The PDK used here is IHP SG13G2 with a modified .lib file: the timing, capacitance and power values were changed, while the .lef, .gds and wire RC files are unchanged. All results below are for the modified .lib, and differ from what the original PDK gives.

File: src/rtl/mips_register_file.sv
// 32 x 32-bit MIPS register file: two combinational read ports, one synchronous write port.
// Optional REGFILE_BYPASS_EN adds same-cycle write-through forwarding to both read ports.
module mips_register_file #(
  parameter int unsigned          DATA_W   = 32,
  parameter int unsigned          ADDR_W   = 5,
  parameter int unsigned          SP_INDEX = 29,
  parameter logic [DATA_W-1:0]    SP_RESET = 32'h0000_03FC
) (
  input  logic              clk,
  input  logic              reset,
  input  logic [ADDR_W-1:0] read_reg1,
  input  logic [ADDR_W-1:0] read_reg2,
  input  logic [ADDR_W-1:0] write_reg,
  input  logic [DATA_W-1:0] write_data,
  input  logic              reg_write,
  output logic [DATA_W-1:0] read_data1,
  output logic [DATA_W-1:0] read_data2,
  output logic [15:0]       write_count
);

  localparam int unsigned DEPTH = 2 ** ADDR_W;

  logic [DATA_W-1:0] regs_q [DEPTH];
  logic [15:0]       write_count_q;
  logic [15:0]       write_count_d;
  logic              wr_en;

  // $zero writes are dropped entirely, so they never reach the array or the counter
  assign wr_en         = reg_write && (write_reg != '0);
  assign write_count_d = write_count_q + 16'd1;

  always_ff @(posedge clk) begin
    if (reset) begin
      for (int i = 0; i < DEPTH; i++) begin
        regs_q[i] <= (i == int'(SP_INDEX)) ? SP_RESET : '0;
      end
      write_count_q <= '0;
    end else if (wr_en) begin
      regs_q[write_reg] <= write_data;
      write_count_q     <= write_count_d;
    end
  end

  always_comb begin
    read_data1 = (read_reg1 == '0) ? '0 : regs_q[read_reg1];
    read_data2 = (read_reg2 == '0) ? '0 : regs_q[read_reg2];
`ifdef REGFILE_BYPASS_EN
    if (wr_en && !reset && (read_reg1 == write_reg)) read_data1 = write_data;
    if (wr_en && !reset && (read_reg2 == write_reg)) read_data2 = write_data;
`endif
  end

  assign write_count = write_count_q;

endmodule

File: config.mk
export PLATFORM = ihp-sg13g2
export DESIGN_NAME = mips_register_file
export DESIGN_NICKNAME = d
export VERILOG_FILES = /design/src/rtl/mips_register_file.sv
export SDC_FILE = /design/constraint.sdc
export NUM_CORES = 2
export LEC_CHECK = 0
export BUFFER_PORTS_ARGS = -buffer_cell sg13g2_buf_2
export CORE_MARGIN = 25
export CORE_UTILIZATION = 50
export CTS_CLUSTER_SIZE = 8
export DETAILED_ROUTE_END_ITERATION = 8
export LIB_FILES = /design/modified/sg13g2_stdcell_typ_1p20V_25C.lib
export PLACE_DENSITY_LB_ADDON = 0.08
export SYNTH_ARGS = -nofsm -noshare
export SYNTH_HDL_FRONTEND = slang
export SYNTH_SLANG_ARGS = --single-unit
File: constraint.sdc
create_clock -name clk -period 2.38 [get_ports clk]
set_clock_uncertainty 0.15 [all_clocks]
set_input_delay 0.238 -clock clk [delete_from_list [all_inputs] [get_ports clk]]
set_output_delay 0.238 -clock clk [all_outputs]
set_load 0.01 [all_outputs]
File: ihp-sg13g2_excerpts/config.mk
# Excerpt of ihp-sg13g2/config.mk
# A value set with ?= is a default, which the design's own settings replace.
export DONT_USE_CELLS += \
sg13g2_lgcp_1 \
sg13g2_sighold \
sg13g2_slgcp_1 \
sg13g2_dfrbp_2
export CORE_MARGIN ?= 17.5
export PLACE_DENSITY ?= 0.65
export MIN_ROUTING_LAYER    ?= Metal2
export MAX_ROUTING_LAYER    ?= Metal5
File: ihp-sg13g2_excerpts/tech.lef
# Excerpt of ihp-sg13g2/lef/sg13g2_tech.lef
LAYER Metal1
  TYPE ROUTING ;
  DIRECTION HORIZONTAL ;
  PITCH 0.42 ;
  WIDTH 0.16 ;
END Metal1
LAYER Metal2
  TYPE ROUTING ;
  DIRECTION VERTICAL ;
  PITCH 0.48 ;
  WIDTH 0.20 ;
END Metal2
LAYER Metal3
  TYPE ROUTING ;
  DIRECTION HORIZONTAL ;
  PITCH 0.42 ;
  WIDTH 0.20 ;
END Metal3
LAYER Metal4
  TYPE ROUTING ;
  DIRECTION VERTICAL ;
  PITCH 0.48 ;
  WIDTH 0.20 ;
END Metal4
LAYER Metal5
  TYPE ROUTING ;
  DIRECTION HORIZONTAL ;
  PITCH 0.42 ;
  WIDTH 0.20 ;
END Metal5
# Excerpt of ihp-sg13g2/lef/sg13g2_stdcell.lef
SITE CoreSite
  CLASS CORE ;
  SIZE 0.48 BY 3.78 ;
END CoreSite
File: ihp-sg13g2_excerpts/setRC.tcl
# Excerpt of ihp-sg13g2/setRC.tcl
# Resistance in kohm and capacitance in pF, per um of wire. Final timing uses extracted values instead.
set_layer_rc -layer Metal2 -resistance 2.53519E-03 -capacitance 1.69121E-04
set_layer_rc -layer Metal3 -resistance 1.54329E-03 -capacitance 1.82832E-04
set_layer_rc -layer Metal4 -resistance 6.31424E-04 -capacitance 1.66454E-04
set_layer_rc -layer Metal5 -resistance 6.84051E-04 -capacitance 8.57431E-05
set_wire_rc -signal -resistance 2.07259E-03 -capacitance 1.73072E-04
set_wire_rc -clock -resistance 2.48603E-03 -capacitance 1.44812E-04
File: ihp-sg13g2_excerpts/modified/cells.lib
/* modified .lib: these are not the original PDK's values */
/* An excerpt, not the whole library; the values are the modified ones that the flow read. Cells:
   for some kinds of gate, the type with the most total area after synthesis. It also covers part of
   the worst setup path after synthesis. Some of that path's arcs have their delay table, with only
   the index points near the path's slews and loads. Where several tables fit an arc's edges, the
   slowest sets its delay; tables that set no delay on this path are left out. The other tables are
   samples, cut to their first index points. Other cells, attributes and tables are omitted. */
/* /design/modified/sg13g2_stdcell_typ_1p20V_25C.lib (modified) */
library (sg13g2_stdcell_typ_1p20V_25C) {
  delay_model : table_lookup;
  capacitive_load_unit (1,pf);
  leakage_power_unit : "1pW";
  time_unit : "1ns";
  voltage_unit : "1V";
  input_threshold_pct_fall : 50;
  input_threshold_pct_rise : 50;
  nom_voltage : 1.2;
  output_threshold_pct_fall : 50;
  output_threshold_pct_rise : 50;
  slew_lower_threshold_pct_fall : 20;
  slew_lower_threshold_pct_rise : 20;
  slew_upper_threshold_pct_fall : 80;
  slew_upper_threshold_pct_rise : 80;
  power_lut_template (POWER_7x7ds1) {
    variable_1 : input_transition_time;
    variable_2 : total_output_net_capacitance;
  }
  lu_table_template (TIMING_DELAY_7x7ds1) {
    variable_1 : input_net_transition;
    variable_2 : total_output_net_capacitance;
  }
  power_lut_template (passive_POWER_7x1ds1) {
    variable_1 : input_transition_time;
  }
  cell (sg13g2_a221oi_1) {
    area : 14.5152;
    cell_leakage_power : 274.669;
    pin (Y) {
      direction : "output";
      function : "!((A1*A2)+(B1*B2)+C1)";
    }
    pin (A1) {
      direction : "input";
      capacitance : 0.00243257;
    }
    pin (A2) {
      direction : "input";
      capacitance : 0.00246203;
    }
    pin (B1) {
      direction : "input";
      capacitance : 0.00239811;
    }
    pin (B2) {
      direction : "input";
      capacitance : 0.00247688;
    }
    pin (C1) {
      direction : "input";
      capacitance : 0.00234184;
    }
  }
  cell (sg13g2_a22oi_1) {
    area : 10.8486;
    pin (Y) {
      direction : "output";
      function : "!((A1*A2)+(B1*B2))";
      timing () {
        related_pin : "A2";
        timing_sense : negative_unate;
        timing_type : combinational;
        when : "(A1 * B1)";
        cell_fall (TIMING_DELAY_7x7ds1) {
          index_1 ("0.0186, 0.0966");
          index_2 ("0.001, 0.0234");
          values ( \
            "0.0667676, 0.197826", \
            "0.108428, 0.249344" \
          );
        }
      }
    }
    pin (A1) {
      direction : "input";
      capacitance : 0.00254496;
    }
    pin (A2) {
      direction : "input";
      capacitance : 0.00253847;
    }
    pin (B1) {
      direction : "input";
      capacitance : 0.00249105;
    }
    pin (B2) {
      direction : "input";
      capacitance : 0.00247262;
    }
  }
  cell (sg13g2_and2_1) {
    area : 9.072;
    cell_leakage_power : 138.986;
    pin (X) {
      direction : "output";
      function : "(A*B)";
      timing () {
        related_pin : "A";
        timing_sense : positive_unate;
        timing_type : combinational;
        cell_rise (TIMING_DELAY_7x7ds1) {
          index_1 ("0.0186, 0.0966");
          index_2 ("0.001, 0.0234, 0.039");
          values ( \
            "0.079557, 0.162098, 0.214542", \
            "0.118185, 0.201894, 0.254246" \
          );
        }
      }
    }
    pin (A) {
      direction : "input";
      capacitance : 0.00236458;
    }
    pin (B) {
      direction : "input";
      capacitance : 0.00235859;
    }
  }
  cell (sg13g2_buf_4) {
    area : 14.5152;
    cell_leakage_power : 377.836;
    pin (X) {
      direction : "output";
      function : "A";
      timing () {
        related_pin : "A";
        timing_sense : positive_unate;
        timing_type : combinational;
        cell_rise (TIMING_DELAY_7x7ds1) {
          index_1 ("0.0186, 0.0966, 0.174");
          index_2 ("0.001, 0.0936");
          values ( \
            "0.0552729, 0.114248", \
            "0.0877984, 0.147696", \
            "0.110814, 0.172641" \
          );
        }
      }
    }
    pin (A) {
      direction : "input";
      capacitance : 0.00285066;
    }
  }
  cell (sg13g2_dfrbpq_1) {
    area : 48.9888;
    cell_leakage_power : 944.455;
    pin (Q) {
      direction : "output";
      function : "IQ";
      timing () {
        related_pin : "CLK";
        timing_sense : non_unate;
        timing_type : rising_edge;
        cell_rise (TIMING_DELAY_7x7ds1) {
          index_1 ("0.0186, 0.0966");
          index_2 ("0.001, 0.0234");
          values ( \
            "0.179759, 0.254789", \
            "0.222965, 0.298657" \
          );
        }
      }
    }
    pin (CLK) {
      direction : "input";
      capacitance : 0.0025758;
      internal_power () {
        rise_power (passive_POWER_7x1ds1) {
          index_1 ("0.0186, 0.0966");
          values ( \
            "0.012041, 0.0116199" \
          );
        }
      }
    }
    pin (D) {
      direction : "input";
      capacitance : 0.00132025;
    }
    pin (RESET_B) {
      direction : "input";
      capacitance : 0.00473059;
    }
    ff (IQ,IQN) {
      clear : "RESET_B'";
      clocked_on : "CLK";
      next_state : "D";
    }
  }
  cell (sg13g2_inv_1) {
    area : 5.4432;
    cell_leakage_power : 65.5233;
    pin (Y) {
      direction : "output";
      function : "!(A)";
      timing () {
        related_pin : "A";
        timing_sense : negative_unate;
        timing_type : combinational;
        cell_rise (TIMING_DELAY_7x7ds1) {
          index_1 ("0.0186, 0.0966");
          index_2 ("0.001, 0.0234");
          values ( \
            "0.0265285, 0.109517", \
            "0.0513851, 0.164319" \
          );
        }
      }
    }
    pin (A) {
      direction : "input";
      capacitance : 0.00223661;
    }
  }
  cell (sg13g2_mux4_1) {
    area : 38.1024;
    cell_leakage_power : 409.178;
    pin (X) {
      direction : "output";
      function : "(A0*(!S0*!S1))+(A1*(S0*!S1))+(A2*(!S0*S1))+(A3*(S0*S1))";
      timing () {
        related_pin : "S0";
        timing_sense : negative_unate;
        timing_type : combinational;
        when : "(A2 * !A3 * S1)";
        cell_fall (TIMING_DELAY_7x7ds1) {
          index_1 ("0.0186, 0.0966");
          index_2 ("0.001, 0.0234");
          values ( \
            "0.270821, 0.383333", \
            "0.325855, 0.438171" \
          );
        }
      }
      internal_power () {
        related_pin : "S1";
        rise_power (POWER_7x7ds1) {
          index_1 ("0.0186, 0.0966, 0.174");
          index_2 ("0.001, 0.0234");
          values ( \
            "0.00818012, 0.00850924", \
            "0.00850286, 0.0089015", \
            "0.008802, 0.00910351" \
          );
        }
      }
    }
    pin (A0) {
      direction : "input";
      capacitance : 0.00258763;
    }
    pin (A1) {
      direction : "input";
      capacitance : 0.00256656;
    }
    pin (A2) {
      direction : "input";
      capacitance : 0.00258638;
    }
    pin (A3) {
      direction : "input";
      capacitance : 0.00264381;
    }
    pin (S0) {
      direction : "input";
      capacitance : 0.00767137;
    }
    pin (S1) {
      direction : "input";
      capacitance : 0.00466679;
    }
  }
  cell (sg13g2_nand2b_1) {
    area : 9.072;
    cell_leakage_power : 129.904;
    pin (Y) {
      direction : "output";
      function : "!(!A_N*B)";
      timing () {
        related_pin : "A_N";
        timing_sense : positive_unate;
        timing_type : combinational;
        cell_rise (TIMING_DELAY_7x7ds1) {
          index_1 ("0.0186, 0.0966");
          index_2 ("0.001, 0.0234, 0.039");
          values ( \
            "0.0526108, 0.118739, 0.162695", \
            "0.0862955, 0.153, 0.197145" \
          );
        }
      }
    }
    pin (A_N) {
      direction : "input";
      capacitance : 0.00177132;
    }
    pin (B) {
      direction : "input";
      capacitance : 0.00239004;
    }
  }
  cell (sg13g2_nor2_1) {
    area : 7.2576;
    cell_leakage_power : 134.336;
    pin (Y) {
      direction : "output";
      function : "!(A+B)";
      timing () {
        related_pin : "A";
        timing_sense : negative_unate;
        timing_type : combinational;
        cell_rise (TIMING_DELAY_7x7ds1) {
          index_1 ("0.0186, 0.0966");
          index_2 ("0.001, 0.0234, 0.039");
          values ( \
            "0.0440453, 0.181563, 0.275831", \
            "0.0688911, 0.214242, 0.308827" \
          );
        }
      }
    }
    pin (A) {
      direction : "input";
      capacitance : 0.00264539;
    }
    pin (B) {
      direction : "input";
      capacitance : 0.00253958;
    }
  }
  cell (sg13g2_o21ai_1) {
    area : 9.072;
    cell_leakage_power : 163.366;
    pin (Y) {
      direction : "output";
      function : "!((A1+A2)*B1)";
      timing () {
        related_pin : "A2";
        timing_sense : negative_unate;
        timing_type : combinational;
        cell_rise (TIMING_DELAY_7x7ds1) {
          index_1 ("0.0186, 0.0966");
          index_2 ("0.001, 0.0234, 0.039");
          values ( \
            "0.064917, 0.240164, 0.359347", \
            "0.0975661, 0.279711, 0.399285" \
          );
        }
      }
      internal_power () {
        related_pin : "B1";
        rise_power (POWER_7x7ds1) {
          index_1 ("0.0186, 0.0966, 0.174");
          index_2 ("0.001, 0.0234, 0.039");
          values ( \
            "0.00141543, 0.00184466, 0.00183829", \
            "0.00128725, 0.0016474, 0.00167997", \
            "0.00141118, 0.0015265, 0.00164046" \
          );
        }
      }
    }
    pin (A1) {
      direction : "input";
      capacitance : 0.00337155;
    }
    pin (A2) {
      direction : "input";
      capacitance : 0.0033406;
    }
    pin (B1) {
      direction : "input";
      capacitance : 0.00320963;
    }
  }
  cell (sg13g2_or2_1) {
    area : 9.072;
    cell_leakage_power : 182.683;
    pin (X) {
      direction : "output";
      function : "(A+B)";
      timing () {
        related_pin : "A";
        timing_sense : positive_unate;
        timing_type : combinational;
        cell_rise (TIMING_DELAY_7x7ds1) {
          index_1 ("0.0186, 0.0966");
          index_2 ("0.001, 0.0234, 0.039");
          values ( \
            "0.057494, 0.124788, 0.169089", \
            "0.095401, 0.163229, 0.207584" \
          );
        }
      }
    }
    pin (A) {
      direction : "input";
      capacitance : 0.001975;
    }
    pin (B) {
      direction : "input";
      capacitance : 0.0018377;
    }
  }
  cell (sg13g2_tiehi) {
    area : 7.2576;
    cell_leakage_power : 90.5831;
    pin (L_HI) {
      direction : "output";
      function : "1";
    }
  }
  cell (sg13g2_xor2_1) {
    area : 14.5152;
    cell_leakage_power : 310.493;
    pin (X) {
      direction : "output";
      function : "(A^B)";
      timing () {
        related_pin : "A";
        timing_sense : non_unate;
        timing_type : combinational;
        cell_rise (TIMING_DELAY_7x7ds1) {
          index_1 ("0.0186, 0.0966, 0.174");
          index_2 ("0.001, 0.0234");
          values ( \
            "0.04933, 0.16016", \
            "0.0733653, 0.187964", \
            "0.088074, 0.211369" \
          );
        }
      }
    }
    pin (A) {
      direction : "input";
      capacitance : 0.00499838;
    }
    pin (B) {
      direction : "input";
      capacitance : 0.00446798;
    }
  }
}
The following results are with the modified .lib, not the original.
=== Word level (Yosys, flattened, before mapping) ===
Memories as Yosys holds them, arrays and structs flattened.
Cells that the tools add are included.

* Reductions and logical operators: 5
* Add/subtract/negate cells: 1
* Muxes and demuxes: 10

{| class="wikitable"
|+ Operators by type and width
! kind !! count
|-
| two-way mux 32 bit || 3
|-
| OR reduction 32 bit || 1
|-
| adder 16 x 1 -> 16 bit (second input constant) || 1
|-
| zero test 5 bit || 2
|-
| two-way mux 1 bit || 6
|-
| two-way mux 5 bit || 1
|-
| nonzero test 5 bit || 1
|-
| logical AND 1 bit || 1
|}

* Input bits: 50
* Memories kept: 1
* Output and inout bits: 80
* Bits in writable memories: 1024
* Logic and storage cells: 18
* Register bits after elaboration: 16

{| class="wikitable"
|+ Memory list
! name !! words !! width !! read ports !! clocked after memory_dff !! write ports !! RTL line !! source
|-
| regs_q || 32 || 32 || 2 || 0 || 32 || 23 || <nowiki>logic [DATA_W-1:0] regs_q [DEPTH];</nowiki>
|}

=== Longest topological paths before layout ===
* Word-level depth: 7
* Gate-level depth with buffers: 11
* Depth with buffers taken out: 6

=== Worst setup path after synthesis ===
Ideal clock, no wire load.

* Path type: input-to-output
* Start point: input read_reg2[0]
* End point: output read_data2[11]
* Data arrival time: 1.203 ns
* Data required time: 1.992 ns
* Path buffers: 3
* Path slack: 0.789 ns
* Stages: 7
* Cell sequence: buf_2 -> buf_8 -> buf_4 -> mux4_1 -> mux2_1 -> o21ai_1 -> a22oi_1

* Word-level cells in the longest chain between the ends: 2
* Elaborated cells between the ends (all ways): 3
* Classes of those cells: mux (1); reduce/logical (1); memory (1)

{| class="wikitable"
|+ Ends and longest elaborated chain
! what !! RTL line !! source
|-
| start: declaration || 12 || <nowiki>input logic [ADDR_W-1:0] read_reg2,</nowiki>
|-
| memory read (32 x 32 bit) or zero test 5 bit (tied branches) || - ||
|-
| two-way mux 32 bit * || 46 || <nowiki>read_data2 = (read_reg2 == '0) ? '0 : regs_q[read_reg2];</nowiki>
|-
| end: declaration || 17 || <nowiki>output logic [DATA_W-1:0] read_data2,</nowiki>
|}

Mark *: on every way between the ends. The rest lies on a longest branch, timed or not.

=== Worst setup path after layout ===
* Start point: input read_reg1[2]
* End point: output read_data1[1]

* Word-level cells in the longest chain between the ends: 2
* Elaborated cells between the ends (all ways): 3
* Classes of those cells: mux (1); reduce/logical (1); memory (1)

{| class="wikitable"
|+ Ends and longest elaborated chain
! what !! RTL line !! source
|-
| start: declaration || 11 || <nowiki>input logic [ADDR_W-1:0] read_reg1,</nowiki>
|-
| memory read (32 x 32 bit) or zero test 5 bit (tied branches) || - ||
|-
| two-way mux 32 bit * || 45 || <nowiki>read_data1 = (read_reg1 == '0) ? '0 : regs_q[read_reg1];</nowiki>
|-
| end: declaration || 16 || <nowiki>output logic [DATA_W-1:0] read_data1,</nowiki>
|}

Marks and branches as above.

=== The excerpt's cells in the synthesized netlist ===
{| class="wikitable"
|+ Cells by type
! cell !! count !! area (µm²)
|-
| dfrbpq_1 || 1008 || 49380.7
|-
| mux4_1 || 400 || 15241.0
|-
| o21ai_1 || 1047 || 9498.4
|-
| nand2b_1 || 1026 || 9307.9
|-
| buf_4 || 216 || 3135.3
|-
| a221oi_1 || 105 || 1524.1
|-
| a22oi_1 || 105 || 1139.1
|-
| nor2_1 || 76 || 551.6
|-
| and2_1 || 20 || 181.4
|-
| xor2_1 || 11 || 159.7
|-
| inv_1 || 19 || 103.4
|-
| or2_1 || 5 || 45.4
|-
| tiehi || 1 || 7.3
|-
| other types (23) || 2042 || 19898.5
|-
| all cells || 6081 || 110173.7
|}

=== Cell delays on the worst setup path before layout ===
Ideal clock, no wire load.

* Path type: input-to-output
* Arrival at the input port: 0.2380 ns

{| class="wikitable"
|+ Arcs
! cell !! pins !! transitions !! input transition (ns) !! output load (pF) !! cell delay (ns) !! arrival at the output (ns)
|-
| buf_2 || A -> X || rise -> rise || 0.0000 || 0.0201 || 0.0595 || 0.2975
|-
| buf_8 || A -> X || rise -> rise || 0.0402 || 0.0531 || 0.0677 || 0.3652
|-
| buf_4 || A -> X || rise -> rise || 0.0315 || 0.0823 || 0.1126 || 0.4778
|-
| mux4_1 || S0 -> X || rise -> fall || 0.0752 || 0.0026 || 0.3185 || 0.7963
|-
| mux2_1 || A0 -> X || fall -> fall || 0.0517 || 0.0032 || 0.1637 || 0.9600
|-
| o21ai_1 || A2 -> Y || fall -> rise || 0.0506 || 0.0026 || 0.0909 || 1.0509
|-
| a22oi_1 || A2 -> Y || rise -> fall || 0.0749 || 0.0100 || 0.1524 || 1.2032
|}

* Data arrival time: 1.2032 ns
* Data required time: 1.9920 ns
* Path slack: 0.7888 ns

The following results are with the modified .lib, not the original.
==> metrics.csv <==
metric;value;unit
outcome;complete, but fails checks;
failing checks;max-fanout violations;
# rows;123;
Avg WL per Cell;36.9;µm
crit path max fanout;7;
I/O pin cnt;130;
first-pass GRT wire length;408;mm
clock transition at the registers of the reported paths;0.02;ns
largest net degree at the start of global routing;17;
die area;270000;µm²
most numerous cell on the critical path;buf_2;
Worst Path Required;1.99;ns
clock buffer depth;4;
top cell type's share of synthesized area;44.8;%
# fillers;11400;
Finished Cell Area;127000;µm²
max frequency;423;MHz
predominant post-synthesis flop cell;dfrbpq_1;
RD Place Congestion;0.540;
Hold Path Stages;3;
First-pass DRT Iterations;5;
sequential area share after synthesis;44.8;%
CP startpoint kind;primary input;
vias per cell;6.37;
Worst Reg2Reg Path Length in Cells;6;
Clock Latency Late Sink;0.29;ns
crit-path cells;buf_2 -> buf_4 -> buf_2 -> mux4_1 -> a221oi_1 -> buf_2 -> a21oi_1 -> a21o_2 -> buf_2 -> buf_2;
max incr delay on CP;0.38;ns
Worst EP arrival;1.98;ns
maximum VDD drop;15.3;mV
slew at the pin closest to its max-slew limit;0.688;ns
Final setup viols;0;
kind of critical path;primary input to primary output;
# clock sinks;1008;
CTS tree;done;
Die X;519;µm
Final Max Slew Viols;0;
number of synthesized register bits;1008;
final hold violations;0;
Metal2 WL;141;mm
WL Metal3;133;mm
commonest non-fill, non-tap cells in the layout;1112 x nand2_1, 1047 x o21ai_1, 1026 x nand2b_1;
residual DRC count;0;
Root Driver;buf_16;
share of layout cells above drive strength 1;7.23;%
H-tree lvl count;5;
Max Cap Violations;0;
Yosys warning count;1;
fin cells;7824;
Max stage delay cell, worst path;mux4_1;
Nets;7868;
Congestion Overflow GR;0;
Total Routed Length;289;mm
max-fanout violation count;1;
Setup crit end kind;primary output;
First DRT Iteration DRCs;3632;
Sum Neg Setup Slack;0;ns
final core occ;58.3;%
HPWL after detailed placement;227;mm
worst hold path class;primary input to flip-flop;
Core Box Area;218000;µm²
vias in the first global route;49000;
cell total after placement;7608;
Slew headroom;72.6;%
Starting Density;50.5;%
Metal4 wire length;13.8;mm
Yosys cell types;36;
PortBufs;129;
clock buffer count from CTS;175;
commonest non-fill, non-tap cell in the layout;nand2_1;
Post-Syn Instances;6081;
GRT Total Usage;13.3;%
Routed Antenna Nets;0;
total power divided by cell area;327;nW/µm²
DR vias;49800;
largest cells by area after synthesis;dfrbpq_1 45%, mux4_1 14%, o21ai_1 8.6%;
placed cell area;118000;µm²
initial antenna violation count;14;
fin crit period;2.36;ns
Tap Cells;0;
Layout area overhead;15.4;%
WHS;0.118;ns
Syn Std Cell Area;110000;µm²
die height;519;µm
unrepaired setup endpoints after global routing;true;
Avg Inst Size Synth;18.1;µm²
P_leak;9640;nW
area leader, netlist;dfrbpq_1;
fin crit share;99.3;%
[sequential cells by signal, indices dropped and copies added (netlist names)]
name         count
regs_q         992
write_count     16
[worst paths after layout]
kind                                       end                    startpoint  slack, ns
setup reg to reg  write_count[14]$_SDFFE_PP0P_   write_count[1]$_SDFFE_PP0P_       0.74
hold reg to reg   regs_q[23][21]$_SDFFCE_PN0P_  regs_q[23][21]$_SDFFCE_PN0P_       0.19
hold / removal    regs_q[13][31]$_SDFFCE_PN0P_                         reset       0.12
setup / recovery                 read_data1[1]                  read_reg1[2]       0.02
[through the flow]
| step | worst slack, ns | total power (W) |
|---|---|---|
| 6_report | 0.0163 | 0.0416 |
| 5_1_grt | -0.0520 | 0.0424 |
| 4_1_cts | 0.00469 | 0.0415 |
| 2_1_floorplan | 0.789 | 0.0276 |
| 3_5_place_dp | -0.210 | 0.0283 |
| 3_3_place_gp | -0.193 | 0.0283 |
[kinds of logic (layout without fill, tap and decap cells)]
| logic type | count (synthesis) | count (layout) | synth area share, % |
|---|---|---|---|
| other cells | 1 | 1014 | 0.00659 |
| mux | 638 | 638 | 17.8 |
| flops | 1008 | 1008 | 44.8 |
| compound gates | 1315 | 1315 | 11.5 |
| simple gates | 2369 | 2369 | 17.7 |
| xor+xnor | 15 | 15 | 0.198 |
| buf+inv | 735 | 1465 | 8.01 |
[report_power, final]
part           internal, W  switching [W]
sequential          0.0252      0.0000612
combinational      0.00152        0.00142
clock              0.00834        0.00499
total               0.0351        0.00647
[repair_timing]
action	CTS	global route
setup endpoints to repair	14	29
hold buffers	32	0
pin swaps	6	21
setup buffers	1	2
endpoints found under the hold margin	196	0
resized for setup	24	44
[critical path, delay by kind of cell]
family	cells	cell delay, ns
buf+inv	6	0.65
compound gates	3	0.69
mux	1	0.38
[synth_stat cells, drive strengths merged (5+ instances only)]
master,n
a22oi,105
and2,20
dfrbpq,1008
nor2b,46
nor2,87
nand4,11
inv,19
buf,716
xor2,11
mux4,400
nor3,19
nand2,1112
mux2,238
or2,5
nand3,29
nand2b,1026
a21oi,54
o21ai,1047
a221oi,105
and3,8
[final cells by class]
| cell class | instances | area, µm² | area share, % |
|---|---|---|---|
| tie cells | 1008 | 7320 | 5.75 |
| flip-flops and latches | 1008 | 49400 | 38.8 |
| repair buffers | 1269 | 10200 | 8.05 |
| clock buffers | 177 | 8030 | 6.32 |
| inverters | 19 | 103 | 0.0813 |
| diodes | 6 | 32.7 | 0.0257 |
| multi-input cells | 4337 | 52000 | 40.9 |
[routing by layer]
metal	part of all wire, %	vias up	GRT usage (%)
Metal1	-	24800	-
Metal2	49	23500	31.0
Metal3	46	1544	22.5
Metal4	4.8	47	0.639
Metal5	0.17	-	0.0298
No activity file was read; power rests on OpenSTA's default activity.
